$ cat src/rtl/tx_lane_scheduler.sv
// TX lane scheduler: one owner per packet among OS, CTL and TP.
// OS wins outright; TP jumps ahead of CTL after waiting too long.
module tx_lane_scheduler #(
  parameter int DATA_W       = 8,
  parameter int MAX_PKT      = 64,
  parameter int STARVE_LIMIT = 32
) (
  input  logic              local_clk,
  input  logic              rst,
  input  logic              cl0_s,
  input  logic              lane_disable,
  input  logic              os_req,
  input  logic              os_last,
  input  logic [DATA_W-1:0] os_data,
  input  logic              ctl_req,
  input  logic              ctl_last,
  input  logic [DATA_W-1:0] ctl_data,
  input  logic              tp_req,
  input  logic              tp_last,
  input  logic [DATA_W-1:0] tp_data,
  output logic              os_gnt,
  output logic              ctl_gnt,
  output logic              tp_gnt,
  output logic              tx_valid,
  output logic [DATA_W-1:0] tx_data,
  output logic [1:0]        tx_src,
  output logic              abort,
  output logic              busy
);

  localparam int BW = $clog2(MAX_PKT + 1);
  localparam int SW = $clog2(STARVE_LIMIT + 1);
  localparam logic [BW-1:0] BLAST = BW'(MAX_PKT - 1);
  localparam logic [SW-1:0] SMAX  = SW'(STARVE_LIMIT);

  typedef enum logic [1:0] {
    S_IDLE,
    S_OS,
    S_CTL,
    S_TP
  } state_t;

  state_t            state;
  state_t            nxt;
  logic [BW-1:0]     beat_cnt;
  logic [SW-1:0]     starve_cnt;
  logic              gnt_any;
  logic              gnt_last;
  logic [DATA_W-1:0] gnt_data;
  logic [1:0]        gnt_src;
  logic              pkt_full;
  logic              max_abort;
  logic              tp_entry;

  assign os_gnt  = (state == S_OS)  & os_req  & ~lane_disable;
  assign ctl_gnt = (state == S_CTL) & ctl_req & ~lane_disable;
  assign tp_gnt  = (state == S_TP)  & tp_req  & ~lane_disable;
  assign busy    = (state != S_IDLE);

  assign pkt_full  = (beat_cnt == BLAST);
  assign max_abort = gnt_any & ~gnt_last & pkt_full;
  assign tp_entry  = (state == S_IDLE) & (nxt == S_TP);

  // Select the beat of whichever source holds the grant
  always_comb begin
    gnt_any  = 1'b0;
    gnt_last = 1'b0;
    gnt_data = '0;
    gnt_src  = 2'b00;
    unique case (1'b1)
      os_gnt: begin
        gnt_any  = 1'b1;
        gnt_last = os_last;
        gnt_data = os_data;
        gnt_src  = 2'b01;
      end
      ctl_gnt: begin
        gnt_any  = 1'b1;
        gnt_last = ctl_last;
        gnt_data = ctl_data;
        gnt_src  = 2'b10;
      end
      tp_gnt: begin
        gnt_any  = 1'b1;
        gnt_last = tp_last;
        gnt_data = tp_data;
        gnt_src  = 2'b11;
      end
      default: ;
    endcase
  end

  // Owner selection in IDLE; packet end, overflow or disable back to IDLE
  always_comb begin
    nxt = state;
    if (lane_disable) begin
      nxt = S_IDLE;
    end else if (state == S_IDLE) begin
      if (os_req)
        nxt = S_OS;
      else if (cl0_s && tp_req && starve_cnt >= SMAX)
        nxt = S_TP;
      else if (cl0_s && ctl_req)
        nxt = S_CTL;
      else if (cl0_s && tp_req)
        nxt = S_TP;
    end else if (gnt_any && (gnt_last || pkt_full)) begin
      nxt = S_IDLE;
    end
  end

  // State register
  always_ff @(posedge local_clk or negedge rst) begin
    if (!rst) state <= S_IDLE;
    else      state <= nxt;
  end

  // Beats of the current packet; zero whenever we are (re)entering IDLE
  always_ff @(posedge local_clk or negedge rst) begin
    if (!rst)                beat_cnt <= '0;
    else if (nxt == S_IDLE)  beat_cnt <= '0;
    else if (gnt_any)        beat_cnt <= beat_cnt + BW'(1);
  end

  // Cycles TP has been kept waiting, saturating at the promotion limit
  always_ff @(posedge local_clk or negedge rst) begin
    if (!rst)
      starve_cnt <= '0;
    else if (lane_disable || !tp_req || tp_entry)
      starve_cnt <= '0;
    else if (state != S_TP && starve_cnt != SMAX)
      starve_cnt <= starve_cnt + SW'(1);
  end

  // Registered output beat and abort pulse
  always_ff @(posedge local_clk or negedge rst) begin
    if (!rst) begin
      tx_valid <= 1'b0;
      tx_data  <= '0;
      tx_src   <= 2'b00;
      abort    <= 1'b0;
    end else begin
      tx_valid <= gnt_any;
      tx_data  <= gnt_data;
      tx_src   <= gnt_src;
      abort    <= max_abort | (lane_disable & busy);
    end
  end

endmodule

$ cat config.mk
export PLATFORM = asap7
export DESIGN_NAME = tx_lane_scheduler
export DESIGN_NICKNAME = d
export VERILOG_FILES = /design/src/rtl/tx_lane_scheduler.sv
export SDC_FILE = /design/constraint.sdc
export NUM_CORES = 1
export LEC_CHECK = 0
export BUFFER_PORTS_ARGS = -buffer_cell BUFx2_ASAP7_75t_R
export CAP_MARGIN = 25
export CELL_PAD_IN_SITES_DETAIL_PLACEMENT = 1
export CELL_PAD_IN_SITES_GLOBAL_PLACEMENT = 1
export CORE_MARGIN = 1
export CORE_UTILIZATION = 42
export CORNER = BC
export CTS_BUF_LIST = BUFx8_ASAP7_75t_R
export CTS_CLUSTER_DIAMETER = 10
export DETAILED_ROUTE_END_ITERATION = 12
export GPL_TIMING_DRIVEN = 0
export PLACE_DENSITY = 0.81
export SYNTH_ARGS = -nofsm -noshare
export SYNTH_HDL_FRONTEND = slang
export SYNTH_SLANG_ARGS = --single-unit
$ cat constraint.sdc
# times in ps, capacitances in fF
create_clock -name local_clk -period 240 [get_ports local_clk]
set_input_delay 24 -clock local_clk [delete_from_list [all_inputs] [get_ports local_clk]]
set_output_delay 24 -clock local_clk [all_outputs]
set_load 1 [all_outputs]
$ cat asap7_excerpts/config.mk
# Some lines of asap7/config.mk
# A value set with ?= is a default, which the design's own settings replace.
export DONT_USE_CELLS          = *x1p*_ASAP7* *xp*_ASAP7*
export DONT_USE_CELLS          += SDF* ICG*
export MIN_ROUTING_LAYER       ?= M2
export MIN_CLK_ROUTING_LAYER   ?= M4
export MAX_ROUTING_LAYER       ?= M7
$ cat asap7_excerpts/tech.lef
# Some lines of asap7/lef/asap7_tech_1x_201209.lef
LAYER M2
  TYPE ROUTING ;
  DIRECTION HORIZONTAL ;
  WIDTH 0.018 ;
  PITCH 0.045 0.036 ;
END M2
LAYER M3
  TYPE ROUTING ;
  DIRECTION VERTICAL ;
  PITCH 0.036 ;
  WIDTH 0.018 ;
END M3
LAYER M4
  TYPE ROUTING ;
  DIRECTION HORIZONTAL ;
  PITCH 0.048 ;
  WIDTH 0.024 ;
END M4
LAYER M5
  TYPE ROUTING ;
  DIRECTION VERTICAL ;
  PITCH 0.048 ;
  WIDTH 0.024 ;
END M5
LAYER M6
  TYPE ROUTING ;
  DIRECTION HORIZONTAL ;
  PITCH 0.064 ;
  WIDTH 0.032 ;
END M6
LAYER M7
  TYPE ROUTING ;
  DIRECTION VERTICAL ;
  PITCH 0.064 ;
  WIDTH 0.032 ;
  TYPE ROUTING ;
  DIRECTION VERTICAL ;
END M7
# Some lines of asap7/lef/asap7sc7p5t_28_R_1x_220121a.lef
SITE asap7sc7p5t
  CLASS CORE ;
  SIZE 0.054 BY 0.270 ;
END asap7sc7p5t
$ cat asap7_excerpts/setRC.tcl
# Some lines of asap7/setRC.tcl
# kohm/um and fF/um, for estimates until the routed wires are extracted.
set_layer_rc -layer M2 -resistance 4.62311E-02 -capacitance 1.84542E-01
set_layer_rc -layer M3 -resistance 3.63251E-02 -capacitance 1.53955E-01
set_layer_rc -layer M4 -resistance 2.03083E-02 -capacitance 1.89434E-01
set_layer_rc -layer M5 -resistance 1.93005E-02 -capacitance 1.71593E-01
set_layer_rc -layer M6 -resistance 1.18619E-02 -capacitance 1.76146E-01
set_layer_rc -layer M7 -resistance 1.25311E-02 -capacitance 1.47030E-01
set_wire_rc -signal -resistance 3.23151E-02 -capacitance 1.73323E-01
set_wire_rc -clock -resistance 5.13971E-02 -capacitance 1.44549E-01
$ cat asap7_excerpts/cells.lib
/* Excerpt of the cell library that the flow read, with its values unchanged. Cells: for some kinds
   of gate, the type with the most total area after synthesis. Some cells of the worst setup path
   after synthesis are included. Some of that path's arcs have their delay table, in full. All files
   have the units and conditions of the first. Other cells, attributes and tables are omitted. */
/* asap7/lib/NLDM/asap7sc7p5t_AO_RVT_FF_nldm_211120.lib.gz */
library (asap7sc7p5t_AO_RVT_FF_nldm_211120) {
  delay_model : table_lookup;
  capacitive_load_unit (1,ff);
  leakage_power_unit : "1pW";
  time_unit : "1ps";
  voltage_unit : "1V";
  input_threshold_pct_fall : 50;
  input_threshold_pct_rise : 50;
  nom_temperature : 0;
  nom_voltage : 0.77;
  output_threshold_pct_fall : 50;
  output_threshold_pct_rise : 50;
  slew_lower_threshold_pct_fall : 10;
  slew_lower_threshold_pct_rise : 10;
  slew_upper_threshold_pct_fall : 90;
  slew_upper_threshold_pct_rise : 90;
  operating_conditions (PVT_0P77V_0C) {
    process : 1;
    temperature : 0;
    voltage : 0.77;
  }
  cell (AO22x1_ASAP7_75t_R) {
    area : 0.13122;
    leakage_power () {
      value : 71.8776;
    }
    pin (Y) {
      direction : output;
      function : "(A1 * A2) + (B1 * B2)";
      max_capacitance : 46.08;
    }
    pin (A1) {
      direction : input;
      capacitance : 0.415121;
    }
    pin (A2) {
      direction : input;
      capacitance : 0.451093;
    }
    pin (B1) {
      direction : input;
      capacitance : 0.439486;
    }
    pin (B2) {
      direction : input;
      capacitance : 0.466129;
    }
  }
}
/* asap7/lib/NLDM/asap7sc7p5t_INVBUF_RVT_FF_nldm_220122.lib.gz */
library (asap7sc7p5t_INVBUF_RVT_FF_nldm_211120) {
  lu_table_template (delay_template_7x7_x1) {
    variable_1 : input_net_transition;
    variable_2 : total_output_net_capacitance;
  }
  cell (INVx1_ASAP7_75t_R) {
    area : 0.04374;
    leakage_power () {
      value : 32.6162;
    }
    pin (Y) {
      direction : output;
      function : "!A";
      max_capacitance : 46.08;
    }
    pin (A) {
      direction : input;
      capacitance : 0.683716;
    }
  }
  cell (INVx4_ASAP7_75t_R) {
    area : 0.08748;
    pin (Y) {
      direction : output;
      function : "!A";
      max_capacitance : 184.32;
      timing () {
        related_pin : "A";
        timing_sense : negative_unate;
        timing_type : combinational;
        cell_fall (delay_template_7x7_x1) {
          index_1 ("5, 10, 20, 40, 80, 160, 320");
          index_2 ("2.88, 5.76, 11.52, 23.04, 46.08, 92.16, 184.32");
          values ( \
            "4.56909, 6.31053, 9.6692, 16.4272, 29.8841, 56.7932, 110.66", \
            "5.67323, 7.83062, 11.2904, 18.0819, 31.5197, 58.4424, 112.362", \
            "7.1301, 9.94438, 14.2799, 21.2275, 34.5798, 61.6014, 115.509", \
            "8.92144, 12.7233, 18.5092, 27.2137, 41.056, 68.0348, 121.801", \
            "11.0377, 16.0549, 23.7121, 35.4565, 53.0595, 80.7491, 134.192", \
            "13.2269, 19.9638, 30.1492, 45.7458, 69.2429, 104.854, 160.627", \
            "14.8096, 23.8453, 37.647, 58.6585, 90.0325, 136.844, 208.009" \
          );
        }
      }
    }
    pin (A) {
      direction : input;
      capacitance : 2.5933;
    }
  }
}
/* asap7/lib/NLDM/asap7sc7p5t_SIMPLE_RVT_FF_nldm_211120.lib.gz */
library (asap7sc7p5t_SIMPLE_RVT_FF_nldm_250407) {
  lu_table_template (delay_template_7x7) {
    variable_1 : input_net_transition;
    variable_2 : total_output_net_capacitance;
  }
  cell (OR5x1_ASAP7_75t_R) {
    area : 0.11664;
    pin (Y) {
      direction : output;
      function : "(A) + (B) + (C) + (D) + (E)";
      max_capacitance : 46.08;
      timing () {
        related_pin : "E";
        timing_sense : positive_unate;
        timing_type : combinational;
        cell_fall (delay_template_7x7) {
          index_1 ("5, 10, 20, 40, 80, 160, 320");
          index_2 ("0.72, 1.44, 2.88, 5.76, 11.52, 23.04, 46.08");
          values ( \
            "31.5083, 34.6834, 39.835, 48.3359, 63.0679, 90.3514, 143.77", \
            "32.3439, 35.5111, 40.6736, 49.1681, 63.9006, 91.1815, 144.6", \
            "33.7983, 36.968, 42.1233, 50.6051, 65.3382, 92.6386, 146.06", \
            "36.176, 39.3605, 44.5211, 53.0345, 67.7755, 95.0875, 148.482", \
            "39.1863, 42.4702, 47.7857, 56.4203, 71.3412, 98.781, 152.188", \
            "43.464, 46.8916, 52.3713, 61.2829, 76.4368, 104.05, 157.606", \
            "50.9656, 54.6716, 60.5459, 69.905, 85.5438, 113.487, 167.243" \
          );
        }
      }
    }
    pin (A) {
      direction : input;
      capacitance : 0.56734;
    }
    pin (B) {
      direction : input;
      capacitance : 0.522478;
    }
    pin (C) {
      direction : input;
      capacitance : 0.520474;
    }
    pin (D) {
      direction : input;
      capacitance : 0.52088;
    }
    pin (E) {
      direction : input;
      capacitance : 0.561649;
    }
  }
}
/* asap7/lib/NLDM/asap7sc7p5t_SEQ_RVT_FF_nldm_220123.lib */
library (asap7sc7p5t_SEQ_RVT_FF_nldm_220123) {
  lu_table_template (delay_template_7x7) {
    variable_1 : input_net_transition;
    variable_2 : total_output_net_capacitance;
  }
  cell (DFFASRHQNx1_ASAP7_75t_R) {
    area : 0.37908;
    leakage_power () {
      value : 190.671;
    }
    pin (QN) {
      direction : output;
      function : "IQN";
      max_capacitance : 46.08;
      timing () {
        related_pin : "CLK";
        timing_sense : non_unate;
        timing_type : rising_edge;
        cell_rise (delay_template_7x7) {
          index_1 ("5, 10, 20, 40, 80, 160, 320");
          index_2 ("0.72, 1.44, 2.88, 5.76, 11.52, 23.04, 46.08");
          values ( \
            "36.9439, 40.4758, 46.3054, 55.9834, 72.4464, 103.23, 163.707", \
            "38.459, 42.001, 47.8334, 57.5094, 74.0094, 104.727, 165.441", \
            "41.1668, 44.7092, 50.5411, 60.2201, 76.7139, 107.432, 168.159", \
            "45.1073, 48.6359, 54.4694, 64.1477, 80.6348, 111.372, 172.001", \
            "50.24, 53.786, 59.6159, 69.2883, 85.7843, 116.456, 177.253", \
            "56.9003, 60.432, 66.263, 75.9417, 92.3965, 123.158, 183.723", \
            "64.9872, 68.507, 74.3301, 83.9773, 100.474, 131.281, 191.669" \
          );
        }
      }
    }
    pin (CLK) {
      direction : input;
      capacitance : 0.503152;
    }
    pin (D) {
      direction : input;
      capacitance : 0.623429;
    }
    pin (RESETN) {
      direction : input;
      capacitance : 0.802909;
    }
    pin (SETN) {
      direction : input;
      capacitance : 1.16446;
    }
    ff (IQN,IQNN) {
      clear : "!SETN";
      clocked_on : "CLK";
      next_state : "!D";
      preset : "!RESETN";
    }
  }
}
After elaboration in Yosys (flattened, before gate mapping)
Cells that the tools add are included.
{"block": "classes", "n_addsub": 2, "multipliers": 0, "n_div": 0, "order_cmp": 1, "eq_ne": 7, "shifts": 0, "muxes": 15, "bitwise": 13, "n_reduce_logical": 15}
{"operator": "$pmux W8 S3", "count": 1}
{"operator": "$mux W2", "count": 7}
{"operator": "$mux W7", "count": 2}
{"operator": "$mux W6", "count": 2}
{"operator": "$and A1 B1 Y1", "count": 10}
{"operator": "$add A7 B1 Y7 const B", "count": 1}
{"operator": "$eq A7 B6 Y1 const B", "count": 1}
{"operator": "$add A6 B1 Y6 const B", "count": 1}
{"operator": "$eq A2 B2 Y1 const B", "count": 3}
{"operator": "$ge A6 B6 Y1 const B", "count": 1}
{"operator": "$ne A6 B6 Y1 const B", "count": 1}
{"operator": "$pmux W2 S3", "count": 1}
{"operator": "$reduce_bool A2 Y1", "count": 3}
{"operator": "$logic_and A1 B1 Y1", "count": 5}
{"operator": "$logic_not A2 Y1", "count": 2}
{"operator": "$logic_or A1 B1 Y1", "count": 3}
{"operator": "$pmux W1 S3", "count": 1}
{"operator": "$reduce_or A3 Y1", "count": 1}
{"operator": "$eq A2 B1 Y1 const B", "count": 1}
{"operator": "$ne A2 B2 Y1 const B", "count": 1}
{"operator": "$not A1 Y1", "count": 2}
{"operator": "$logic_not A1 Y1", "count": 1}
{"operator": "$mux W1", "count": 1}
{"operator": "$or A1 B1 Y1", "count": 1}
{"block": "totals", "register_bits": 27, "latch_bits": 0, "ramBits": 0, "romBits": 0, "input_bits": 34, "elab_cells": 60, "memories": 0}

Longest topological paths before layout
{"block": "depth", "depth_word": 13, "depth_mapped": 8}

Least setup slack after synthesis
Ideal clock, no wire load.
{"block": "synth_timing", "kind": "register to register", "startpoint": "register state[1]", "endpoint": "register beat_cnt[5]", "t_arrival_ps": 188.1, "required_ps": 225.4, "setup_slack_ps": 37.2, "path_stages_with_launch": 8, "path_buffers": 1, "path_cell_list": "DFFASRHQNx1 -> BUFx6f -> INVx4 -> OR4x1 -> OA22x2 -> OR5x1 -> XOR2x2 -> AND2x2"}
{"block": "synth_via", "elab_chain_cells": 11}
{"item": "from (decl)", "line": "43", "rtl": "state_t state;"}
{"item": "from (signal assigned)", "line": "115", "rtl": "else state <= nxt;"}
{"item": "$eq A2 B2 Y1, or another cell as far along", "line": "57", "rtl": "assign tp_gnt = (state == S_TP) & tp_req & ~lane_disable;"}
{"item": "$and A1 B1 Y1 (on tied branches) (2 in a row)", "line": "57, 55, 56"}
{"item": "$pmux W1 S3 / $reduce_or A3 Y1 (equally long branches)"}
{"item": "$logic_or A1 B1 Y1 / $mux W1 (equally long branches)", "line": "107, 70"}
{"item": "$logic_and A1 B1 Y1", "line": "107", "rtl": "end else if (gnt_any && (gnt_last || pkt_full)) begin"}
{"item": "$mux W2", "line": "107"}
{"item": "$mux W2", "line": "98", "rtl": "end else if (state == S_IDLE) begin"}
{"item": "$mux W2", "line": "96", "rtl": "if (lane_disable) begin"}
{"item": "$logic_not A2 Y1", "line": "121", "rtl": "else if (nxt == S_IDLE) beat_cnt <= '0;"}
{"item": "$mux W7 / $reduce_bool A2 Y1 (equally long branches)"}
{"item": "to (signal assigned)", "line": "122", "rtl": "else if (gnt_any) beat_cnt <= beat_cnt + BW'(1);"}
{"item": "to (decl)", "line": "45", "rtl": "logic [BW-1:0] beat_cnt;"}
Several ways; a longest one is shown, not always the timed one.
A chain may end at the register's enable or synchronous reset.

Final worst setup path
Same ends and word-level chain as after synthesis.

Cells and area after synthesis, for the excerpt's cell types
{"lib_cell": "DFFASRHQNx1", "count": 27, "area_um2": 10.235}
{"lib_cell": "AO22x1", "count": 8, "area_um2": 1.050}
{"lib_cell": "INVx1", "count": 22, "area_um2": 0.962}
{"lib_cell": "OR5x1", "count": 1, "area_um2": 0.117}
{"lib_cell": "INVx4", "count": 1, "area_um2": 0.087}
{"lib_cell": "types not in the excerpt (28)", "count": 83, "area_um2": 8.690}
{"lib_cell": "all cells", "count": 142, "area_um2": 21.141}

Cell delays on the worst setup path before layout
Ideal clock, no wire load.
{"block": "synth_launch", "kind": "register to register", "launch_clock_arrival_ps": 0.0}
{"lib_cell": "DFFASRHQNx1", "arc": "CLK to QN", "edges": "rise to rise", "in_slew_ps": 0.0, "output_load_fF": 1.33, "cell_delay_ps": 38.4}
{"lib_cell": "BUFx6f", "arc": "A to Y", "edges": "rise to rise", "in_slew_ps": 17.7, "output_load_fF": 8.27, "cell_delay_ps": 17.7}
{"lib_cell": "INVx4", "arc": "A to Y", "edges": "rise to fall", "in_slew_ps": 11.9, "output_load_fF": 1.55, "cell_delay_ps": 4.9}
{"lib_cell": "OR4x1", "arc": "D to Y", "edges": "fall to fall", "in_slew_ps": 5.2, "output_load_fF": 1.33, "cell_delay_ps": 28.0}
{"lib_cell": "OA22x2", "arc": "A2 to Y", "edges": "fall to fall", "in_slew_ps": 13.1, "output_load_fF": 5.03, "cell_delay_ps": 25.7}
{"lib_cell": "OR5x1", "arc": "E to Y", "edges": "fall to fall", "in_slew_ps": 17.3, "output_load_fF": 1.08, "cell_delay_ps": 35.0}
{"lib_cell": "XOR2x2", "arc": "B to Y", "edges": "fall to rise", "in_slew_ps": 13.6, "output_load_fF": 0.58, "cell_delay_ps": 24.9}
{"lib_cell": "AND2x2", "arc": "B to Y", "edges": "rise to rise", "in_slew_ps": 6.5, "output_load_fF": 0.62, "cell_delay_ps": 13.6}
{"block": "synth_capture", "t_arrival_ps": 188.1, "required_ps": 225.4, "setup_slack_ps": 37.2}

==> flow_summary.ini <==
[final_layout]
final_cell_mix = 51 x BUFx2, 27 x DFFASRHQNx1, 27 x TIEHIx1, 22 x INVx1, 11 x AO21x1
final_cells = 270
final_area_sq_um = 27.8
fillCellCount = 355
syn2layout_area_growth_pct = 31.6
final_net_count = 255
diodes = 0
final_common_cell = BUFx2
drive_gt1_share_pct = 41.4

[synthesis]
syn_area_sq_um = 21.1
synth_compound_area_share_pct = 19.4
ys_ff_latch = 27
syn_avg_cell_area_sq_um = 0.149
synth_comb_area_leader = simple AND/OR/NAND/NOR gates
syn_inst = 142
seq_area_frac_synth_pct = 48.4
synthXorXnorAreaFrac_pct = 4.55
synthAdderAreaFrac_pct = 0
yosysWarningCount = 1
ys_types = 33
synthSimpleGateAreaFrac_pct = 19.7

[timing]
hold_viol_final = 4
slew_headroom_pct = 70.8
fin_setup_tns_ps = 0
slew_violations = 0
setup_ws_ps = 29.0
tightestPinTransition_ps = 93.3
setup_viol = 0
fmax_mhz = 4740
grt_setup_unrepaired = false
period_needed_ps = 211
fin_crit_sh_pct = 87.9
fin_hold_ws_ps = -2.79
clock_skew_ps = 2.21

[drt]
dr.pass1.iters = 2
m4RoutedLength_microns = 44
routed_wirelength_microns = 445
dr_total_vias = 1590
drtAntennaViolNets = 0
wl_per_cell_microns = 1.65
drc = 0
vias_per_cell = 5.89
m3_wirelength_microns = 220
drt-m2-wl_microns = 149
drt_iter0_markers = 17

[floorplanning]
core-area_sq_um = 47.4
ioPinCount = 50
rows = 25
die_w_microns = 9.09
die_h_microns = 9.09
start_util_pct = 44.6
die_area_sq_um = 82.7

[critical_path]
start_kind = flip-flop
critPathSlowestCell = DFFASRHQNx1
criticalPathCategory = flip-flop to flip-flop
arrival_ps = 235
crit_chain = BUFx6f > INVx4 > OR4x1 > OA22x2 > OR5x1 > XOR2x2 > AND2x2
crit_fanout = 7
cp-end-kind = flip-flop
cp.required_ps = 264
rrSetupSlack_ps = 29
slowest_delay_ps = 43

[clock_network]
cts_setup_buffers = 0
clockBufferDepth = 2
hold_buffers = 0
ctsRootBufferMaster = BUFx8
cts.sinks = 27
cts_resized = 0
insertion_delay_ps = 35
cts-buffers-inserted = 3
clk_pin_slew_ps = 14
cts_tree = built
h-tree-depth = 1

[grt]
grt_pass1_wl_microns = 713
grt_max_degree = 28
overflow = 0
grt_use_total_pct = 7.01
grt_pass1_vias = 1576

[outcome]
status = finished, violations left
violations = negative hold slack

[place]
placement.io_buffers = 48
placed_area_sq_um = 27.2
post-dp-hpwl_microns = 363
dp_cells = 266
gp_routability_congestion = 0.503
pre_cts_slack_ps = 30.9

[power]
ir_worst_vdd_mv = 4.31
p_per_area_nw_per_um2 = 11600
power_leakage_nw = 13.2

[worst_hold_path]
hp-class = primary input to asynchronous set/reset pin

[run]
maxCapViolCount = 0
power by group:
group          total, mW  switching (mW)  internal [mW]
clock network      0.111          0.0524         0.0584
registers          0.120         0.00497          0.115
logic             0.0910          0.0469         0.0440
cells by family (layout without fill, tap and decap cells):
kind of cell | Yosys count | count (layout)
compound gates | 35 | 35
xor+xnor | 6 | 6
buf+inv | 29 | 81
flops | 27 | 27
other cells | 1 | 27
simple gates | 44 | 44
flip-flops by register name, indices dropped and copies added, names as in the netlist:
signal and count:
abort 1, tx_valid 1, beat_cnt 7, tx_data 8, starve_cnt 6, tx_src 2
state 2
final timing paths:
| kind | depth (start not counted) | from | to |
|---|---|---|---|
| worst max-delay path | 7 | state[1]$_DFF_PN0_ | beat_cnt[5]$_DFFE_PN0P_ |
| worst min-delay path | 1 | rst | starve_cnt[3]$_DFFE_PN0P_ |
| worst max register to register | 7 | state[1]$_DFF_PN0_ | beat_cnt[5]$_DFFE_PN0P_ |
| worst min register to register | 2 | starve_cnt[4]$_DFFE_PN0P_ | starve_cnt[4]$_DFFE_PN0P_ |
| max in group asynchronous | 1 | rst | tx_data[0]$_DFF_PN0_ |
| min in group local_clk | 2 | tp_data[1] | tx_data[1]$_DFF_PN0_ |
worst max-delay path: cells and delay by family, from the launching register on:
| family | cells | cell delay, ps |
|---|---|---|
| AO/OA/AOI/OAI | 1 | 27 |
| XOR/XNOR | 1 | 25 |
| buffers and inverters | 2 | 23 |
| flip-flops | 1 | 43 |
| AND/OR/NAND/NOR | 3 | 79 |
layout make-up:
class                           count  area (sq um)  share of cell area (%)
Tie cell                           27          1.18                    4.25
Clock inverter                      1        0.0583                   0.210
Inverter                           23          1.05                    3.77
Tap cell                           50          1.46                    5.24
Sequential cell                    27          10.2                    36.8
Clock buffer                        3         0.525                    1.89
Timing Repair Buffer               48          3.50                    12.6
Buffer                              6         0.598                    2.15
Multi-Input combinational cell     85          9.21                    33.1
Yosys cell counts (all sizes together):
| cell | n | area, sq um |
|---|---|---|
| DFFASRHQN | 27 | 10.2 |
| INV | 23 | 1.05 |
| AO21 | 11 | 0.962 |
| AND3 | 8 | 0.700 |
| AO22 | 8 | 1.05 |
| NOR2 | 7 | 0.671 |
| AND2 | 6 | 0.525 |
| BUF | 6 | 0.598 |
| OR3 | 6 | 0.569 |
| NAND2 | 5 | 0.437 |
| OA21 | 5 | 0.510 |
| OA211 | 4 | 0.467 |
| OR2 | 4 | 0.350 |
| OR4 | 4 | 0.423 |
| XNOR2 | 3 | 0.481 |
| XOR2 | 3 | 0.481 |
| AND4 | 2 | 0.204 |
| AO211 | 1 | 0.233 |
| AO32 | 1 | 0.117 |
| AOI211 | 1 | 0.175 |
| AOI21 | 1 | 0.117 |
| AOI221 | 1 | 0.204 |
| NOR3 | 1 | 0.160 |
| OA22 | 1 | 0.146 |
| OAI21 | 1 | 0.117 |
| OR5 | 1 | 0.117 |
| TIEHI | 1 | 0.0437 |
through the flow:
step | hold slack [ps] | total power, mW | utilization [%]
floorplan | 7.10 | 0.183 | -
global placement | 37.9 | 0.212 | 57.5
detailed placement | 38.6 | 0.214 | 57.5
CTS | 0.373 | 0.324 | 58.7
global route | 0.291 | 0.333 | 58.7
finish | -2.79 | 0.322 | 58.7
layer usage:
layer	GRT usage, %	share of wire [%]	vias to the layer above
M7	0	0	-
M6	0	0	0
M5	3.73	7.0	0
M4	2.53	9.9	31
M3	14.2	49	96
M2	13.8	33	855
M1	-	-	608
No activity file was read; power rests on OpenSTA's default activity.
